$ cat src/rtl/tank_sim_if.sv
// tank_sim_if: controller-facing lines of the tank plant emulator.
interface tank_sim_if;
   logic       m1;
   logic       drain;
   logic       bounce_en;
   logic       e1;
   logic       e2;
   logic [7:0] level;
   logic       ovf;
   modport master (output m1, drain, bounce_en, input e1, e2, level, ovf);
   modport slave  (input m1, drain, bounce_en, output e1, e2, level, ovf);
endinterface

$ cat src/rtl/tank_sim.sv
// tank_sim: tank level plant with float-switch sensors and optional switch-bounce injection.
module tank_sim #(
   parameter int TICK_DIV   = 100,
   parameter int FILL_STEP  = 3,
   parameter int DRAIN_STEP = 1,
   parameter int LEVEL_MAX  = 255,
   parameter int LOW_MARK   = 64,
   parameter int HIGH_MARK  = 192,
   parameter int INIT_LEVEL = 128,
   parameter int BOUNCE_CYC = 20
) (
   input logic       clk,
   input logic       rst,
   tank_sim_if.slave bus
);
   localparam int PW = TICK_DIV > 1 ? $clog2(TICK_DIV) : 1;
   localparam int CW = BOUNCE_CYC > 1 ? $clog2(BOUNCE_CYC) : 1;
   localparam logic signed [9:0] LMAX = 10'(LEVEL_MAX);
   localparam logic [1:0] RAW_INIT = {1'(INIT_LEVEL < HIGH_MARK), 1'(INIT_LEVEL < LOW_MARK)};
   typedef enum logic {STABLE, BOUNCE} state_t;
   logic [PW-1:0]     r_pre;
   logic [7:0]        r_level;
   logic [7:0]        r_lfsr;
   logic              r_ovf;
   logic              w_tick;
   logic [9:0]        w_fill;
   logic [9:0]        w_drain;
   logic signed [9:0] w_sum;
   logic [7:0]        w_next;
   logic [1:0]        w_raw;
   logic [1:0]        w_e;
   assign w_tick  = r_pre == PW'(TICK_DIV - 1);
   assign w_fill  = bus.m1 ? 10'(FILL_STEP) : '0;
   assign w_drain = bus.drain ? 10'(DRAIN_STEP) : '0;
   // Modulo-1024 sum reinterpreted as signed covers -DRAIN_STEP..LEVEL_MAX+FILL_STEP.
   assign w_sum   = $signed({2'b00, r_level} + w_fill - w_drain);
   assign w_next  = w_sum < 0 ? 8'd0 : w_sum > LMAX ? LMAX[7:0] : w_sum[7:0];
   assign w_raw   = {r_level < 8'(HIGH_MARK), r_level < 8'(LOW_MARK)};
   always_ff @(posedge clk) begin
      if (rst) begin
         r_pre   <= '0;
         r_level <= 8'(INIT_LEVEL);
         r_ovf   <= 1'b0;
         r_lfsr  <= 8'hA5;
      end else begin
         r_pre  <= w_tick ? '0 : r_pre + 1'b1;
         r_lfsr <= {r_lfsr[6:0], r_lfsr[7] ^ r_lfsr[5] ^ r_lfsr[4] ^ r_lfsr[3]};
         if (w_tick) begin
            r_level <= w_next;
            r_ovf   <= r_ovf | (bus.m1 & (w_sum > LMAX));
         end
      end
   end
   genvar i;
   generate
      for (i = 0; i < 2; i++) begin : g_snr
         state_t        r_st;
         state_t        w_st_nxt;
         logic [CW-1:0] r_cnt;
         logic [CW-1:0] w_cnt_nxt;
         logic          r_raw_q;
         logic          r_e;
         logic          w_e_nxt;
         logic          w_chg;
         assign w_chg = w_raw[i] ^ r_raw_q;
         always_ff @(posedge clk) begin
            if (rst) begin
               r_st    <= STABLE;
               r_cnt   <= '0;
               r_raw_q <= RAW_INIT[i];
               r_e     <= RAW_INIT[i];
            end else begin
               r_st    <= w_st_nxt;
               r_cnt   <= w_cnt_nxt;
               r_raw_q <= w_raw[i];
               r_e     <= w_e_nxt;
            end
         end
         always_comb begin
            w_st_nxt  = !bus.bounce_en ? STABLE :
                        (w_chg || (r_st == BOUNCE && r_cnt != '0)) ? BOUNCE : STABLE;
            w_cnt_nxt = w_chg ? CW'(BOUNCE_CYC - 1) : r_cnt - 1'b1;
         end
         always_comb begin
            w_e_nxt = w_st_nxt == BOUNCE ? r_lfsr[i] : w_raw[i];
         end
         assign w_e[i] = r_e;
      end
   endgenerate
   assign bus.e1    = w_e[0];
   assign bus.e2    = w_e[1];
   assign bus.level = r_level;
   assign bus.ovf   = r_ovf;
endmodule
$ cat src/flat_wrapper.sv
// flat-port wrapper written by rule: the top's interface ports become plain ports
module tank_sim_flat 
#(
   parameter int TICK_DIV   = 100,
   parameter int FILL_STEP  = 3,
   parameter int DRAIN_STEP = 1,
   parameter int LEVEL_MAX  = 255,
   parameter int LOW_MARK   = 64,
   parameter int HIGH_MARK  = 192,
   parameter int INIT_LEVEL = 128,
   parameter int BOUNCE_CYC = 20
)
  (clk, rst, bus_m1, bus_drain, bus_bounce_en, bus_e1, bus_e2, bus_level, bus_ovf);
  tank_sim_if bus_i ();
  input logic clk;
  input logic rst;
  input wire logic [$bits(bus_i.m1)-1:0] bus_m1;
  input wire logic [$bits(bus_i.drain)-1:0] bus_drain;
  input wire logic [$bits(bus_i.bounce_en)-1:0] bus_bounce_en;
  output wire logic [$bits(bus_i.e1)-1:0] bus_e1;
  output wire logic [$bits(bus_i.e2)-1:0] bus_e2;
  output wire logic [$bits(bus_i.level)-1:0] bus_level;
  output wire logic [$bits(bus_i.ovf)-1:0] bus_ovf;
  assign bus_i.m1 = bus_m1;
  assign bus_i.drain = bus_drain;
  assign bus_i.bounce_en = bus_bounce_en;
  assign bus_e1 = bus_i.e1;
  assign bus_e2 = bus_i.e2;
  assign bus_level = bus_i.level;
  assign bus_ovf = bus_i.ovf;
  tank_sim #(.TICK_DIV(TICK_DIV), .FILL_STEP(FILL_STEP), .DRAIN_STEP(DRAIN_STEP), .LEVEL_MAX(LEVEL_MAX), .LOW_MARK(LOW_MARK), .HIGH_MARK(HIGH_MARK), .INIT_LEVEL(INIT_LEVEL), .BOUNCE_CYC(BOUNCE_CYC)) u_core (.clk(clk), .rst(rst), .bus(bus_i));
endmodule
$ cat config.mk
export PLATFORM = ihp-sg13g2
export DESIGN_NAME = tank_sim_flat
export DESIGN_NICKNAME = d
export VERILOG_FILES = /design/src/rtl/tank_sim_if.sv /design/src/rtl/tank_sim.sv /design/src/flat_wrapper.sv
export SDC_FILE = /design/constraint.sdc
export NUM_CORES = 1
export LEC_CHECK = 0
export BUFFER_PORTS_ARGS = -buffer_cell sg13g2_buf_4
export CORE_ASPECT_RATIO = 1.2
export CORE_MARGIN = 17
export CORE_UTILIZATION = 42
export DETAILED_ROUTE_END_ITERATION = 6
export HOLD_SLACK_MARGIN = 0.03
export PLACE_DENSITY = 0.71
export RECOVER_POWER = 25
export SLEW_MARGIN = 20
export SYNTH_ARGS = -nofsm -noshare
export SYNTH_HDL_FRONTEND = slang
export SYNTH_SLANG_ARGS = --single-unit
$ cat constraint.sdc
create_clock -name clk -period 1.19 [get_ports clk]
set_input_delay 0 -clock clk [delete_from_list [all_inputs] [get_ports clk]]
set_output_delay 0 -clock clk [all_outputs]
set_load 0.03 [all_outputs]
$ cat ihp-sg13g2_excerpts/config.mk
# From ihp-sg13g2/config.mk (excerpt)
# The design's config.mk overrides what is set with ?=.
export DONT_USE_CELLS += \
sg13g2_lgcp_1 \
sg13g2_sighold \
sg13g2_slgcp_1 \
sg13g2_dfrbp_2
export IO_PLACER_V ?= Metal2
export IO_PLACER_H ?= Metal3
export MIN_ROUTING_LAYER    ?= Metal2
export MAX_ROUTING_LAYER    ?= Metal5
$ cat ihp-sg13g2_excerpts/tech.lef
# From ihp-sg13g2/lef/sg13g2_tech.lef (excerpt)
LAYER Metal1
  TYPE ROUTING ;
  DIRECTION HORIZONTAL ;
  PITCH 0.42 ;
  WIDTH 0.16 ;
END Metal1
LAYER Metal2
  TYPE ROUTING ;
  DIRECTION VERTICAL ;
  PITCH 0.48 ;
  WIDTH 0.20 ;
END Metal2
LAYER Metal3
  TYPE ROUTING ;
  DIRECTION HORIZONTAL ;
  PITCH 0.42 ;
  WIDTH 0.20 ;
END Metal3
LAYER Metal4
  TYPE ROUTING ;
  DIRECTION VERTICAL ;
  PITCH 0.48 ;
  WIDTH 0.20 ;
END Metal4
LAYER Metal5
  TYPE ROUTING ;
  DIRECTION HORIZONTAL ;
  PITCH 0.42 ;
  WIDTH 0.20 ;
END Metal5
# From ihp-sg13g2/lef/sg13g2_stdcell.lef (excerpt)
SITE CoreSite
  CLASS CORE ;
  SIZE 0.48 BY 3.78 ;
END CoreSite
$ cat ihp-sg13g2_excerpts/setRC.tcl
# From ihp-sg13g2/setRC.tcl (excerpt)
# Resistance in kohm and capacitance in pF, per um of wire. Final timing uses extracted values instead.
set_layer_rc -layer Metal2 -resistance 2.53519E-03 -capacitance 1.69121E-04
set_layer_rc -layer Metal3 -resistance 1.54329E-03 -capacitance 1.82832E-04
set_layer_rc -layer Metal4 -resistance 6.31424E-04 -capacitance 1.66454E-04
set_layer_rc -layer Metal5 -resistance 6.84051E-04 -capacitance 8.57431E-05
set_wire_rc -signal -resistance 2.07259E-03 -capacitance 1.73072E-04
set_wire_rc -clock -resistance 2.48603E-03 -capacitance 1.44812E-04
$ cat ihp-sg13g2_excerpts/cells.lib
/* An excerpt, not the whole library; the values are those that the flow read. Cells: for some kinds
   of gate, the type with the most instances after synthesis of run 1. It also covers part of the
   worst setup path after layout of run 1. Delay tables are given for some arcs of that path, cut to
   the rows and columns near its slews and loads. Where several tables fit an arc's edges, the
   slowest sets its delay; tables that set no delay on this path are left out. The other tables are
   samples, cut to their first index points. Everything else is left out. */
/* ihp-sg13g2/lib/sg13g2_stdcell_typ_1p20V_25C.lib */
library (sg13g2_stdcell_typ_1p20V_25C) {
  delay_model : table_lookup;
  capacitive_load_unit (1,pf);
  leakage_power_unit : "1pW";
  time_unit : "1ns";
  voltage_unit : "1V";
  nom_temperature : 25;
  nom_voltage : 1.2;
  operating_conditions (sg13g2_stdcell_typ_1p20V_25C) {
    process : 1;
    temperature : 25;
    voltage : 1.2;
  }
  power_lut_template (POWER_7x7ds1) {
    variable_1 : input_transition_time;
    variable_2 : total_output_net_capacitance;
  }
  lu_table_template (TIMING_DELAY_7x7ds1) {
    variable_1 : input_net_transition;
    variable_2 : total_output_net_capacitance;
  }
  power_lut_template (passive_POWER_7x1ds1) {
    variable_1 : input_transition_time;
  }
  cell (sg13g2_a221oi_1) {
    area : 14.5152;
    pin (Y) {
      direction : "output";
      function : "!((A1*A2)+(B1*B2)+C1)";
      timing () {
        related_pin : "A2";
        timing_sense : negative_unate;
        timing_type : combinational;
        when : "(A1 * B1 * !B2 * !C1)";
        cell_rise (TIMING_DELAY_7x7ds1) {
          index_1 ("0.0186, 0.0966, 0.174");
          index_2 ("0.001, 0.0234");
          values ( \
            "0.118621, 0.318279", \
            "0.148888, 0.349803", \
            "0.16945, 0.373222" \
          );
        }
      }
    }
    pin (A1) {
      direction : "input";
      capacitance : 0.00296655;
    }
    pin (A2) {
      direction : "input";
      capacitance : 0.00300247;
    }
    pin (B1) {
      direction : "input";
      capacitance : 0.00292453;
    }
    pin (B2) {
      direction : "input";
      capacitance : 0.00302059;
    }
    pin (C1) {
      direction : "input";
      capacitance : 0.0028559;
    }
  }
  cell (sg13g2_buf_8) {
    area : 23.5872;
    pin (X) {
      direction : "output";
      function : "A";
      timing () {
        related_pin : "A";
        timing_sense : positive_unate;
        timing_type : combinational;
        cell_fall (TIMING_DELAY_7x7ds1) {
          index_1 ("0.0186, 0.0966, 0.174");
          index_2 ("0.001, 0.1872, 0.312");
          values ( \
            "0.0630408, 0.128584, 0.164302", \
            "0.100198, 0.166951, 0.202729", \
            "0.124937, 0.193854, 0.229647" \
          );
        }
      }
    }
    pin (A) {
      direction : "input";
      capacitance : 0.00856578;
    }
  }
  cell (sg13g2_dfrbpq_1) {
    area : 48.9888;
    cell_leakage_power : 510.516;
    pin (Q) {
      direction : "output";
      function : "IQ";
    }
    pin (CLK) {
      direction : "input";
      capacitance : 0.00276968;
      internal_power () {
        rise_power (passive_POWER_7x1ds1) {
          index_1 ("0.0186, 0.0966, 0.174");
          values ( \
            "0.0110468, 0.0106605, 0.0106869" \
          );
        }
      }
    }
    pin (D) {
      direction : "input";
      capacitance : 0.00141962;
    }
    pin (RESET_B) {
      direction : "input";
      capacitance : 0.00508666;
    }
    ff (IQ,IQN) {
      clear : "RESET_B'";
      clocked_on : "CLK";
      next_state : "D";
    }
  }
  cell (sg13g2_dfrbpq_2) {
    area : 50.8032;
    pin (Q) {
      direction : "output";
      function : "IQ";
      timing () {
        related_pin : "CLK";
        timing_sense : non_unate;
        timing_type : rising_edge;
        cell_fall (TIMING_DELAY_7x7ds1) {
          index_1 ("0.0186, 0.0966");
          index_2 ("0.001, 0.0468, 0.078");
          values ( \
            "0.166796, 0.229169, 0.264228", \
            "0.204373, 0.266674, 0.301771" \
          );
        }
      }
    }
    pin (CLK) {
      direction : "input";
      capacitance : 0.00277906;
    }
    pin (D) {
      direction : "input";
      capacitance : 0.00142328;
    }
    pin (RESET_B) {
      direction : "input";
      capacitance : 0.00513072;
    }
    ff (IQ,IQN) {
      clear : "RESET_B'";
      clocked_on : "CLK";
      next_state : "D";
    }
  }
  cell (sg13g2_inv_1) {
    area : 5.4432;
    pin (Y) {
      direction : "output";
      function : "!(A)";
      timing () {
        related_pin : "A";
        timing_sense : negative_unate;
        timing_type : combinational;
        cell_rise (TIMING_DELAY_7x7ds1) {
          index_1 ("0.0186, 0.0966");
          index_2 ("0.001, 0.0234, 0.039");
          values ( \
            "0.0205647, 0.0848969, 0.128137", \
            "0.0398334, 0.127379, 0.172342" \
          );
        }
      }
    }
    pin (A) {
      direction : "input";
      capacitance : 0.00286745;
    }
  }
  cell (sg13g2_mux2_1) {
    area : 18.144;
    pin (X) {
      direction : "output";
      function : "(!S*A0)+(S*A1)";
      timing () {
        related_pin : "A0";
        timing_sense : positive_unate;
        timing_type : combinational;
        cell_fall (TIMING_DELAY_7x7ds1) {
          index_1 ("0.0186, 0.0966");
          index_2 ("0.001, 0.0234, 0.039");
          values ( \
            "0.0971854, 0.171616, 0.209093", \
            "0.128783, 0.204304, 0.241968" \
          );
        }
      }
    }
    pin (A0) {
      direction : "input";
      capacitance : 0.00278055;
    }
    pin (A1) {
      direction : "input";
      capacitance : 0.00288461;
    }
    pin (S) {
      direction : "input";
      capacitance : 0.00505031;
    }
  }
  cell (sg13g2_nand2_1) {
    area : 7.2576;
    cell_leakage_power : 81.2456;
    pin (Y) {
      direction : "output";
      function : "!(A*B)";
    }
    pin (A) {
      direction : "input";
      capacitance : 0.00288593;
    }
    pin (B) {
      direction : "input";
      capacitance : 0.00297812;
    }
  }
  cell (sg13g2_nor2_1) {
    area : 7.2576;
    pin (Y) {
      direction : "output";
      function : "!(A+B)";
      timing () {
        related_pin : "A";
        timing_sense : negative_unate;
        timing_type : combinational;
        cell_fall (TIMING_DELAY_7x7ds1) {
          index_1 ("0.0186, 0.0966");
          index_2 ("0.001, 0.0234, 0.039");
          values ( \
            "0.025147, 0.0766595, 0.111257", \
            "0.0514367, 0.123247, 0.160424" \
          );
        }
      }
    }
    pin (A) {
      direction : "input";
      capacitance : 0.00304068;
    }
    pin (B) {
      direction : "input";
      capacitance : 0.00291906;
    }
  }
  cell (sg13g2_o21ai_1) {
    area : 9.072;
    cell_leakage_power : 126.64;
    pin (Y) {
      direction : "output";
      function : "!((A1+A2)*B1)";
      timing () {
        related_pin : "B1";
        timing_sense : negative_unate;
        timing_type : combinational;
        when : "(!A1 * A2)";
        cell_fall (TIMING_DELAY_7x7ds1) {
          index_1 ("0.0186, 0.0966");
          index_2 ("0.001, 0.0234, 0.039");
          values ( \
            "0.0305325, 0.125421, 0.189685", \
            "0.0513187, 0.164905, 0.230136" \
          );
        }
      }
      internal_power () {
        related_pin : "B1";
        rise_power (POWER_7x7ds1) {
          index_1 ("0.0186, 0.0966, 0.174");
          index_2 ("0.001, 0.0234");
          values ( \
            "0.00172614, 0.00224959", \
            "0.00156982, 0.00200902", \
            "0.00172095, 0.00186158" \
          );
        }
      }
    }
    pin (A1) {
      direction : "input";
      capacitance : 0.00337155;
    }
    pin (A2) {
      direction : "input";
      capacitance : 0.0033406;
    }
    pin (B1) {
      direction : "input";
      capacitance : 0.00320963;
    }
  }
}
# [Word level (Yosys, flattened, before mapping)]
# Cells that the tools add are included.
[totals] ff_bits=40 in_bits=5 output_inout_bits=11 elab_cells=52
[op_classes] addsub=5 order_cmp=4 eq_ne=1 mux=12 n_bitwise=7 n_reduce_logical=9
[op_table] cell="8-bit two-way mux" n=2
[op_table] cell="8-bit by 10-bit adder with 10-bit output" n=1
[op_table] cell="10-bit by 9-bit > comparator with 1-bit output, second input constant" n=1
[op_table] cell="10-bit by 1-bit less-than comparator with 1-bit output, second input constant" n=1
[op_table] cell="5-bit two-way mux" n=2
[op_table] cell="5-bit nonzero test" n=2
[op_table] cell="10-bit by 1-bit subtractor with 10-bit output" n=1
[op_table] cell="5-bit by 1-bit subtractor with 5-bit output, second input constant" n=2
[op_table] cell="8-bit by 7-bit less-than comparator with 1-bit output, second input constant" n=1
[op_table] cell="8-bit less-than comparator, second input constant" n=1
[op_table] cell="7-bit by 1-bit adder with 7-bit output, second input constant" n=1
[op_table] cell="7-bit equality test, second input constant" n=1
[op_table] cell="1-bit two-way mux" n=7
[op_table] cell="2-bit OR reduction" n=3
[op_table] cell="1-bit bitwise XOR" n=5
[op_table] cell="1-bit logical AND" n=2
[op_table] cell="1-bit logical OR" n=2
[op_table] cell="2-bit two-way mux" n=1
[op_table] cell="1-bit AND" n=1
[op_table] cell="1-bit bitwise OR" n=1

# [Longest topological paths before layout]
# Gate-level depths: netlist of run 1.
[logic_depth] ltp_word=6 depth_mapped=8 depth_no_buf=6

# [Worst setup path before layout of run 1]
# Ideal clock, no wire load.
[synth_path] kind="register to register" start="reg u_core.r_level[4] (netlist: u_core.bus.level[4])" end="reg u_core.r_level[7] (netlist: u_core.bus.level[7])" setup_time_ns=0.127 arrival_time_ns=0.999 required_ns=1.063 path_slack_ns=0.064 stages_incl_launch_ff=8 n_path_buf=1 synth_period_minus_slack_ns=1.126 cell_sequence="dfrbpq_1 -> nand3_1 -> or2_1 -> a221oi_1 -> buf_2 -> nor2_1 -> mux2_1 -> o21ai_1"
[synth_between] elab_chain_cells=5 elab_cells_between_ends=6 cone_classes="add/sub: 2; order compare: 2; mux: 2"
[synth_lines] element="start: declaration" line="tank_sim.sv:22" source="logic [7:0] r_level;"
[synth_lines] element="start signal: assignment" line="tank_sim.sv:42" source="r_level <= 8'(INIT_LEVEL);"
[synth_lines] element="start signal: assignment" line="tank_sim.sv:49" source="r_level <= w_next;"
[synth_lines] element="8-bit by 10-bit adder with 10-bit output *" line="tank_sim.sv:36" source="assign w_sum = $signed({2'b00, r_level} + w_fill - w_drain);"
[synth_lines] element="10-bit by 1-bit subtractor with 10-bit output *" line="tank_sim.sv:36"
[synth_lines] element="10-bit by 9-bit > comparator with 1-bit output" line="tank_sim.sv:37" source="assign w_next = w_sum < 0 ? 8'd0 : w_sum > LMAX ? LMAX[7:0] : w_sum[7:0];"
[synth_lines] element="8-bit two-way mux" line="tank_sim.sv:37"
[synth_lines] element="8-bit two-way mux *" line="tank_sim.sv:37"
# Every way passes the cells marked *; elsewhere a longest branch is shown, timed or not.
# A chain may end at the register's enable or synchronous reset.

# [Final worst setup path of run 1]
[layout_path] start="reg u_core.r_level[3] (netlist: u_core.bus.level[3])" end="reg u_core.r_level[7] (netlist: u_core.bus.level[7])"
# Same word-level chain as after synthesis.

# [The excerpt's cells in the synthesized netlist of run 1]
[synth_cells_by_type] cell="dfrbpq_1" n=40 total_area_um2=1959.6
[synth_cells_by_type] cell="o21ai_1" n=30 total_area_um2=272.2
[synth_cells_by_type] cell="nand2_1" n=19 total_area_um2=137.9
[synth_cells_by_type] cell="nor2_1" n=18 total_area_um2=130.6
[synth_cells_by_type] cell="inv_1" n=10 total_area_um2=54.4
[synth_cells_by_type] cell="buf_8" n=3 total_area_um2=70.8
[synth_cells_by_type] cell="mux2_1" n=2 total_area_um2=36.3
[synth_cells_by_type] cell="a221oi_1" n=1 total_area_um2=14.5
[synth_cells_by_type] cell="types not in the excerpt (23)" n=96 total_area_um2=1034.1
[synth_cells_by_type] cell="total" n=219 total_area_um2=3710.3

# [Worst setup path after layout of run 1, arc by arc]
# With extracted wires. A load is pins plus wire; the timer also models wire resistance, so a delay can differ from the table's value at that load.
[layout_path_start] kind="register to register" launch_clk_at_ns=0.2252
[layout_arcs] cell="dfrbpq_2" pins="CLK->Q" edge_in_out="rise->fall" input_wire_delay_ns=0.0000 input_slew_ns=0.0424 load_cap_pF=0.0197 arc_delay_ns=0.2036 t_out_ns=0.4289
[layout_arcs] cell="buf_8" pins="A->X" edge_in_out="fall->fall" input_wire_delay_ns=0.0002 input_slew_ns=0.0428 load_cap_pF=0.0263 arc_delay_ns=0.0835 t_out_ns=0.5125
[layout_arcs] cell="inv_1" pins="A->Y" edge_in_out="fall->rise" input_wire_delay_ns=0.0002 input_slew_ns=0.0256 load_cap_pF=0.0081 arc_delay_ns=0.0433 t_out_ns=0.5560
[layout_arcs] cell="o21ai_1" pins="B1->Y" edge_in_out="rise->fall" input_wire_delay_ns=0.0001 input_slew_ns=0.0406 load_cap_pF=0.0085 arc_delay_ns=0.0699 t_out_ns=0.6260
[layout_arcs] cell="a221oi_1" pins="A2->Y" edge_in_out="fall->rise" input_wire_delay_ns=0.0001 input_slew_ns=0.0783 load_cap_pF=0.0083 arc_delay_ns=0.2071 t_out_ns=0.8332
[layout_arcs] cell="buf_2" pins="A->X" edge_in_out="rise->rise" input_wire_delay_ns=0.0001 input_slew_ns=0.1672 load_cap_pF=0.0091 arc_delay_ns=0.1284 t_out_ns=0.9616
[layout_arcs] cell="nor2_1" pins="A->Y" edge_in_out="rise->fall" input_wire_delay_ns=0.0001 input_slew_ns=0.0360 load_cap_pF=0.0038 arc_delay_ns=0.0381 t_out_ns=0.9998
[layout_arcs] cell="mux2_1" pins="A0->X" edge_in_out="fall->fall" input_wire_delay_ns=0.0000 input_slew_ns=0.0317 load_cap_pF=0.0064 arc_delay_ns=0.1206 t_out_ns=1.1205
[layout_arcs] cell="o21ai_1" pins="A2->Y" edge_in_out="fall->rise" input_wire_delay_ns=0.0001 input_slew_ns=0.0438 load_cap_pF=0.0027 arc_delay_ns=0.0803 t_out_ns=1.2008
[layout_capture] arrival_time_ns=1.2008 required_ns=1.2898 path_slack_ns=0.0890

==> results of run 1 <==
==> stage by stage <==
step | utilization | setup WS [ps] | hold WS [ps]
floorplan | - | 63.85 | 98.83
global placement | 0.5095 | 38.26 | 152.4
detailed placement | 0.5095 | 18.61 | 157.4
CTS | 0.5290 | 5.282 | 90.02
global route | 0.5307 | 6.161 | 111.4
finish | 0.5307 | 88.99 | 106.6
==> tightest hold or removal path: cells and delay by family <==
| family | cells | cell delay (ps) |
|---|---|---|
| buffers and inverters | 1 | 80 |
| XOR/XNOR | 1 | 80 |
| AO/OA/AOI/OAI | 2 | 140 |
==> cells in the mapped netlist, drive strengths merged (3+ instances only) <==
| library cell | count |
|---|---|
| xor2 | 7 |
| a22oi | 4 |
| nor2 | 20 |
| buf | 8 |
| a21oi | 15 |
| inv | 11 |
| nor2b | 11 |
| or2 | 4 |
| o21ai | 30 |
| xnor2 | 11 |
| dfrbpq | 40 |
| and2 | 6 |
| nand3 | 7 |
| nor3 | 10 |
| nand4 | 3 |
| nand2 | 20 |
| nand2b | 4 |
==> cell type report <==
type / instances / area [µm²] / area share
tie cells: 40 / 290.3 / 0.06515
flip-flops and latches: 40 / 1965 / 0.4410
multi-input cells: 159 / 1562 / 0.3506
repair buffers: 45 / 446.3 / 0.1002
clock buffers: 9 / 130.6 / 0.02932
inverters: 11 / 61.69 / 0.01384
==> worst max path at each step <==
stage | start | endpoint | slack (ps)
floorplan | u_core.bus.level[4] | u_core.bus.level[7] | 60
global placement | u_core.bus.level[4] | u_core.bus.level[0] | 40
detailed placement | u_core.r_pre[1] | u_core.bus.level[5] | 20
CTS | u_core.r_pre[1] | u_core.bus.level[5] | 5
global route | u_core.r_pre[1] | u_core.bus.level[6] | 6
finish | u_core.bus.level[3] | u_core.bus.level[7] | 90
==> flip-flops by register name, indices dropped and copies added, names as in the netlist <==
signal / count
u_core.bus.e2: 1
u_core.g_snr.r_raw_q: 2
u_core.bus.ovf: 1
u_core.g_snr.r_cnt: 10
u_core.r_pre: 7
u_core.bus.e1: 1
u_core.g_snr.r_st: 2
u_core.r_lfsr: 8
u_core.bus.level: 8
==> metal layers <==
metal,vias to the layer above,GRT usage
Metal1,899,-
Metal2,669,0.1319
Metal3,15,0.07806
Metal4,0,0
Metal5,-,0
==> cells by family after synthesis <==
kind of cell / Yosys count
compound gates: 52
xor+xnor: 18
buf+inv: 19
flops: 40
mux: 2
other cells: 1
simple gates: 87
==> cells in the final DEF (no fill, tap or decap) <==
master         instances
nor3_2                 3
nand2_2                1
xnor2_1               11
and2_1                 6
nor2b_1                9
tiehi                 40
buf_2                  3
or3_2                  1
inv_2                  1
nand3_1                7
a221oi_1               1
buf_4                 20
dfrbpq_1              37
xor2_1                 7
nor2b_2                2
nand2b_1               4
buf_1                 28
dlygate4sd3_1          2
nor3_1                 7
mux2_1                 2
a21oi_1               15
nand4_1                3
inv_1                 10
or4_1                  1
a22oi_1                4
nand2_1               19
buf_8                  1
or2_1                  4
nor2_2                 2
o21ai_1               30
a21o_1                 2
dfrbpq_2               3
nor2_1                18
==> report_power, final <==
part | internal (µW) | switching (µW)
registers | 1890 | 33.6
logic | 93.9 | 94.7
clock network | 277 | 284
==> repair_timing <==
action | 4_1_cts | 5_1_grt
setup buffers | 0 | 4
hold buffers | 2 | 0
endpoints found under the setup margin | 0 | 10
endpoints found under the hold margin | 8 | 0
resized for setup | 0 | 7
==> metrics, run 1 <==
Clock transition at path regs 40 ps; Max Cap Viol 0; compound-gate portion of the synthesized area 0.1325; WHS Path Cells 4; Starting Density 0.4419; final worst-path cycle share 0.9252; initial antenna violation count 0; Cell variety after synth 31; DRT Pass-1 Iters 4; yosys warns 1; Post-Syn Area 3710 µm²; Max-Slew Margin vs Limit 0.9059; largest net degree at the start of global routing 9; worst r2r path cells 8; Worst Setup Path Type reg2reg; antenna cell count 0; via-per-instance ratio 5.207; Worst path max stage delay 210 ps; ys flop type dfrbpq_1; #FFs+latches synth 40; DR WL/cell 18.43 µm; Slew @ Worst Pin 235.9 ps; Final Critical Period 1101 ps; critical path cell sequence buf_8, inv_1, o21ai_1, a221oi_1, buf_2, nor2_1, mux2_1, o21ai_1; Post-layout nets 311; reg-to-reg setup timing slack 90 ps; Worst path slowest cell a221oi_1; Non-Filler Instances 304; vias in the first global route 1665; cell taking the most area after synthesis dfrbpq_1; latest clock arrival within the worst-skew pair 230 ps; XOR/XNOR Fraction of Synth Area 0.07042; Worst R2R End u_core.bus.level[7]; filler cell count in the final layout 508; Area contributors post-synth dfrbpq_1 (53%), o21ai_1 (7.3%), xnor2_1 (4.3%); Metal2 WL 3259 µm; status complete, no violations; DRC Markers 0; clock tree buffer depth 2; Crit Path Max Fanout 6; DRT iter0 DRCs 85; post-synthesis simple-gate area fraction 0.2073; P_leak 0.2612 µW; Tot GR Track Use 0.05124; Final Cell Area 4456 µm²; cell total after placement 289; CTS tree built; HPWL Detailed 4268 µm; I/O pins 16; setup_tns 0 ps; syn avg cell area 16.94 µm²; power per cell area 601.0 nW/µm²; TritonCTS Buffers 9; hold path startpoint bus_drain; r2r startpoint u_core.bus.level[3]; layout cell share with drive strength beyond 1 0.1217; sink of the worst hold path u_core.bus.level[0]; multiplexer share of the synthesized area 0.009780; cell mode on critical path o21ai_1; routed wire length on Metal3 2278 µm; first-pass GRT wire length 9460 µm; main combinational cell family by area after synthesis simple AND/OR/NAND/NOR gates; RSZ-0062 raised after global routing no; Worst setup EP type register; CORE AREA 8397 µm²; routability congestion estimate 0.4727; Max Slew Vio Count 0; Data arrival, critical path 1200 ps; total power 2678 µW; die span in x 119.8 µm; Critical Path RT 1290 ps; Hold Fails Final Rpt 0; Worst setup SP type register; port buffer count 15; fmax 0.9083 GHz; Max VDD drop 3691 µV; vias 1583; share of the synthesized area in the top cell type 0.5281; Worst path depth 8; Buf/Inv on CP 3; Syn-to-layout area delta 20.10%; Die Footprint 16410 µm²; total routed wirelength 5604 µm; Worst Clk Skew 5.384 ps; CTS sink cnt 40; die height 137.0 µm; sequential share of the synthesized area 0.5281; post-synthesis instance total 219; max-fanout violation count 0; worst hold path class in2reg; final setup vio count 0; total gr overflow 0; top layer in use Metal4; antenna-violating nets left 0; Std-Cell Rows 26; Post-DP Area 4278 µm²; Clk Tree Root Cell buf_4; H-tree Lvls 3; Tap Cells 0; routed wl Metal4 65 µm; delay-heaviest family, CP compound AO/OA/AOI/OAI gates
(Power assumes the default switching activity.)
==> run 2: changes to the inputs <==
==> constraint.sdc (replaced) <==
create_clock -name clk -period 1.26 [get_ports clk]
set_input_delay 0 -clock clk [delete_from_list [all_inputs] [get_ports clk]]
set_output_delay 0 -clock clk [all_outputs]
set_load 0.03 [all_outputs]
==> run 2 against run 1 <==
Compared with the run above:
- critical endpoint is now u_core.bus.level[3]
- flip-flop and latch count did not move
- largest cell class unchanged
- wire length fell by 1.4%
- critical path type unchanged
- critical path depth did not move
- non-clock buffer count fell by 10
- via count fell by 2.2%
- hold slack improved by 5.6 ps
==> metrics, run 2 (synthesized netlist as in run 1, its figures left out) <==
status complete, no violations; Post-layout nets 301 (-3.2%); initial antenna violation count 0 (unchanged); clock tree buffer depth 2 (unchanged); power per cell area 579.1 nW/µm² (-3.7%); Tap Cells 0 (unchanged); DRC Markers 0 (unchanged); CTS sink cnt 40 (unchanged); final setup vio count 0 (unchanged); Critical Path RT 1370 ps (+80 ps); Post-CTS Setup Bufs 0 (unchanged); DRT Pass-1 Iters 4 (unchanged); DR WL/cell 18.80 µm (+2.0%); H-tree Lvls 3 (unchanged); CTS tree built; Worst path max stage delay 230 ps (+20 ps); I/O pins 16 (unchanged); Clk Tree Root Cell buf_4; max reg flops 10 (unchanged); Syn-to-layout area delta 17.26%; Max VDD drop 2862 µV (-22%); total routed wirelength 5527 µm (-1.4%); Die Footprint 16410 µm² (unchanged); critical path cell sequence buf_1, nor3_2, nand4_1, nand3_1, buf_1, o21ai_1, nand2_1, o21ai_1; Tot GR Track Use 0.04976 (-0.001478); layout cell share with drive strength beyond 1 0.1020 (-0.01967); r2r startpoint u_core.bus.level[3]; final worst-path cycle share 0.9492 (+0.02398); antenna cell count 0 (unchanged); Worst Setup Path Type reg2reg; Hold Fails Final Rpt 0 (unchanged); Non-Filler Instances 294 (-3.3%); Max Cap Viol 0 (unchanged); CORE AREA 8397 µm² (unchanged); Slew @ Worst Pin 247.1 ps (+11.13 ps); max-fanout violation count 0 (unchanged); most frequent cells in the layout tiehi (40), dfrbpq_1 (39), o21ai_1 (30); Crit Path Max Fanout 7 (+1); final setup margin 64.01 ps (-24.98 ps); cell total after placement 283 (-2.1%); die span in x 119.8 µm (unchanged); Final Critical Period 1196 ps (+94.98 ps); via-per-instance ratio 5.265 (+1.1%); critical path launch point u_core.bus.level[3]; WHS 112.2 ps (+5.610 ps); fmax 0.8361 GHz (-7.9%); commonest non-fill, non-tap cell in the layout tiehi; largest net degree at the start of global routing 9 (unchanged); Clock transition at path regs 40 ps (about the same); Worst Clk Skew 3.626 ps (-1.759 ps); total gr overflow 0 (unchanged); Worst path slowest cell dfrbpq_1; first-pass GRT wire length 9064 µm (-4.2%); routability congestion estimate 0.4724 (about the same); Max-Slew Margin vs Limit 0.9015 (-0.004439); vias in the first global route 1541 (-7.4%); Starting Density 0.4419 (unchanged); HPWL Detailed 4208 µm (-1.4%); antenna-violating nets left 0 (unchanged); Worst setup SP type register; port buffer count 15 (unchanged); Data arrival, critical path 1300 ps (+100 ps); hold path startpoint bus_drain; die height 137.0 µm (unchanged); worst hold path class in2reg; largest reg by FF count u_core.g_snr.r_cnt; Max Slew Vio Count 0 (unchanged); latest clock arrival within the worst-skew pair 220 ps (about the same); vias 1548 (-2.2%); DRT iter0 DRCs 122 (+44%); P_leak 0.2665 µW (+2.1%); Worst setup EP type register; TritonCTS Buffers 9 (unchanged); Std-Cell Rows 26 (unchanged); pre-CTS WS 107.9 ps (+89.26 ps)
## run 2: cell count changes in the layout (fill, tap and decap cells not counted), sizes merged
cell and change:
buf -11, dlygate4sd2 +1
## run 2: final cells by class
| cell class | count | area, µm² |
|---|---|---|
| Fill cell | 512 | 4046 |
| Sequential cell | 40 | 1961 |
| Multi-Input combinational cell | 159 | 1559 |
| Timing Repair Buffer | 35 | 348.4 |
| Tie cell | 40 | 290.3 |
| Clock buffer | 9 | 130.6 |
| Inverter | 11 | 61.69 |
## run 2: per-stage QoR
stage	utilization	power, µW	TNS, ps	area [µm²]
floorplan	-	1969	0	3993
global placement	0.5024	2002	0	4218
detailed placement	0.5024	2007	0	4218
CTS	0.5218	2542	0	4382
global route	0.5182	2618	-21.41	4351
finish	0.5182	2519	0	4351
## run 2: final timing paths
path / endpoint / slack, ps / cells past startpoint
max reg2reg: u_core.bus.level[3] / 60 / 8
max: u_core.bus.level[3] / 60 / 8
min reg2reg: u_core.r_lfsr[3] / 260 / 1
min: u_core.bus.level[0] / 110 / 4
## run 2: repair_timing
action,4_1_cts,5_1_grt
setup endpoints to repair,0,3
hold buffers,2,0
hold endpoints to repair,5,0
resized for setup,0,3
## run 2: routing by layer
| layer | vias up | track usage | routed length, µm |
|---|---|---|---|
| Metal1 | 881 | - | - |
| Metal2 | 646 | 0.1344 | 3169 |
| Metal3 | 21 | 0.07077 | 2217 |
| Metal4 | 0 | 0 | 140 |
| Metal5 | - | 0 | 0 |
## run 2: critical path, delay by kind of cell (launching register included)
kind / cells / cell delay (ps)
and+or+nand+nor: 4 / 420
buffers and inverters: 2 / 290
DFF: 1 / 230
AOI/OAI and AO/OA: 2 / 140
## run 2: report_power, final
| group | switching (µW) | internal, µW |
|---|---|---|
| registers | 31.6 | 1790 |
| clock network | 266 | 261 |
| logic | 84.5 | 86.3 |
==> run 3: changes to the inputs <==
--- a/config.mk
+++ b/config.mk
@@ -5,13 +5,13 @@
 export SDC_FILE = /design/constraint.sdc
 export NUM_CORES = 1
 export LEC_CHECK = 0
-export BUFFER_PORTS_ARGS = -buffer_cell sg13g2_buf_4
 export CORE_ASPECT_RATIO = 1.2
 export CORE_MARGIN = 17
 export CORE_UTILIZATION = 42
 export DETAILED_ROUTE_END_ITERATION = 6
+export DONT_BUFFER_PORTS = 1
 export HOLD_SLACK_MARGIN = 0.03
-export PLACE_DENSITY = 0.71
+export PLACE_DENSITY = 0.68
 export RECOVER_POWER = 25
 export SLEW_MARGIN = 20
 export SYNTH_ARGS = -nofsm -noshare
==> run 3 against run 2 <==
Compared with the run above:
- setup slack better by 46 ps
- final cell count shrank 1.0%
- utilization fell by 0.86 points
- critical path type unchanged
- sequential power hardly changed
- power is essentially flat
- sequential share of layout area rose by 0.72 points
- die area is the same
- combinational power about the same
- hold slack got worse by 52 ps
- register-to-register slack gained 50 ps
==> metrics, run 3 (synthesized netlist as in run 1, its figures left out) <==
fmax 0.8693 GHz (+4.0%); status complete, no violations; via-per-instance ratio 5.416 (+2.9%); Worst R2R End u_core.bus.level[0]; first-pass GRT wire length 9072 µm (about the same); RSZ-0062 raised after global routing no; Final Critical Period 1150 ps (-45.67 ps); initial antenna violation count 0 (unchanged); r2r startpoint u_core.bus.level[3]; Clk Tree Root Cell buf_4; layout cell share with drive strength beyond 1 0.07904 (-0.02300); Clock transition at path regs 40 ps (about the same); final setup margin 109.7 ps (+45.67 ps); P_leak 0.2706 µW (+1.5%); antenna cell count 0 (unchanged); Syn-to-layout area delta 15.31%; Post-DP Area 4028 µm² (-4.5%); pre-CTS WS 106.0 ps (-1.833 ps); CORE AREA 8397 µm² (unchanged); DRT iter0 DRCs 87 (-29%); setup_tns 0 ps (unchanged); sink of the worst hold path u_core.bus.level[2]; I/O pins 16 (unchanged); Tap Cells 0 (unchanged); latest clock arrival within the worst-skew pair 220 ps (about the same); DRC Markers 0 (unchanged); vias in the first global route 1565 (+1.6%); Worst setup SP type register; HPWL Detailed 4069 µm (-3.3%); largest net degree at the start of global routing 29 (+20); power per cell area 588.6 nW/µm² (+1.6%); worst r2r path cells 8 (unchanged); reg-to-reg setup timing slack 110 ps (+50 ps); die height 137.0 µm (unchanged); total power 2518 µW (about the same); CTS tree built; most frequent cells in the layout dfrbpq_1 (40), tiehi (40), o21ai_1 (30); antenna-violating nets left 0 (unchanged); final worst-path cycle share 0.9130 (-0.03625); die span in x 119.8 µm (unchanged); max reg flops 10 (unchanged); Max-Slew Margin vs Limit 0.8979 (-0.003537); DR WL/cell 18.63 µm (-0.89%); port buffer count 0 (-15); Worst Setup Path Type reg2reg; Die Footprint 16410 µm² (unchanged); worst hold path class in2reg; Max Cap Viol 0 (unchanged); TritonCTS Buffers 9 (unchanged); Worst Clk Skew 4.461 ps (+0.8357 ps); routability congestion estimate 0.4836 (+2.4%); final setup vio count 0 (unchanged); largest reg by FF count u_core.g_snr.r_cnt; WHS Path Cells 4 (unchanged); Data arrival, critical path 1250 ps (-50 ps); max-fanout violation count 0 (unchanged); Hold Fails Final Rpt 0 (unchanged); Max Slew Vio Count 0 (unchanged); total routed wirelength 5422 µm (-1.9%); total gr overflow 0 (unchanged); H-tree Lvls 3 (unchanged); Starting Density 0.4419 (unchanged); clock tree buffer depth 2 (unchanged); DRT Pass-1 Iters 4 (unchanged); Worst setup EP type register; Max VDD drop 3082 µV (+7.7%); Tot GR Track Use 0.04952 (-0.0002464); Post-layout nets 298 (-1.0%); Final Cell Area 4278 µm² (-1.7%); hold path startpoint bus_m1; Critical Path RT 1360 ps (about the same); Slew @ Worst Pin 255.9 ps (+8.869 ps); Std-Cell Rows 26 (unchanged); CTS sink cnt 40 (unchanged); Crit Path Max Fanout 8 (+1); vias 1576 (+1.8%)
run 3: area by class of cell:
type | instances | area, µm²
fillers | 517 | 4119
flip-flops and latches | 40 | 1960
multi-input cells | 159 | 1559
tie cells | 40 | 290.3
repair buffers | 32 | 277.6
clock buffers | 9 | 130.6
inverters | 11 | 61.69
run 3: critical path, stage by stage (launching register included):
cell	delay, ps
dfrbpq_1	210
buf_1	120
nor3_2	110
nand4_1	160
nand3_1	110
buf_2	140
o21ai_1	80
nand2_1	40
o21ai_1	50
run 3: what timing repair did:
action | in CTS | in global routing
setup endpoints to repair | 0 | 6
endpoints found under the hold margin | 31 | 0
hold buffers | 4 | 0
resized for setup | 0 | 1
setup buffers | 0 | 3
run 3: per-layer routing:
layer / wire length [µm] / track usage / part of all wire
Metal2: 3018 / 0.1324 / 0.56
Metal3: 2239 / 0.07143 / 0.41
Metal4: 164 / 0 / 0.030
Metal5: 0 / 0 / 0
run 3: power by group:
part           switching, µW  internal, µW  total (µW)
Sequential              31.0          1790        1820
Clock                    269           261         530
Combinational           81.4          86.4         168
run 3: how the worst max path moves through the flow:
stage,from,endpoint,depth (start not counted)
global placement,u_core.bus.level[2],u_core.bus.level[5],6
detailed placement,u_core.bus.level[2],u_core.bus.level[6],7
CTS,rst,u_core.bus.level[4],7
global route,u_core.r_pre[1],u_core.bus.level[0],7
finish,u_core.bus.level[3],u_core.bus.level[0],8
floorplan,u_core.bus.level[4],u_core.bus.level[7],7
run 3: metrics by stage:
| stage | hold WS (ps) | instances | util |
|---|---|---|---|
| after global routing | 35.08 | 291 | 0.5095 |
| final | 60.35 | 291 | 0.5095 |
| after floorplan | 98.83 | 258 | - |
| after CTS | 42.65 | 284 | 0.5030 |
| after global placement | 67.81 | 271 | 0.4797 |
| after detailed placement | 68.74 | 271 | 0.4797 |
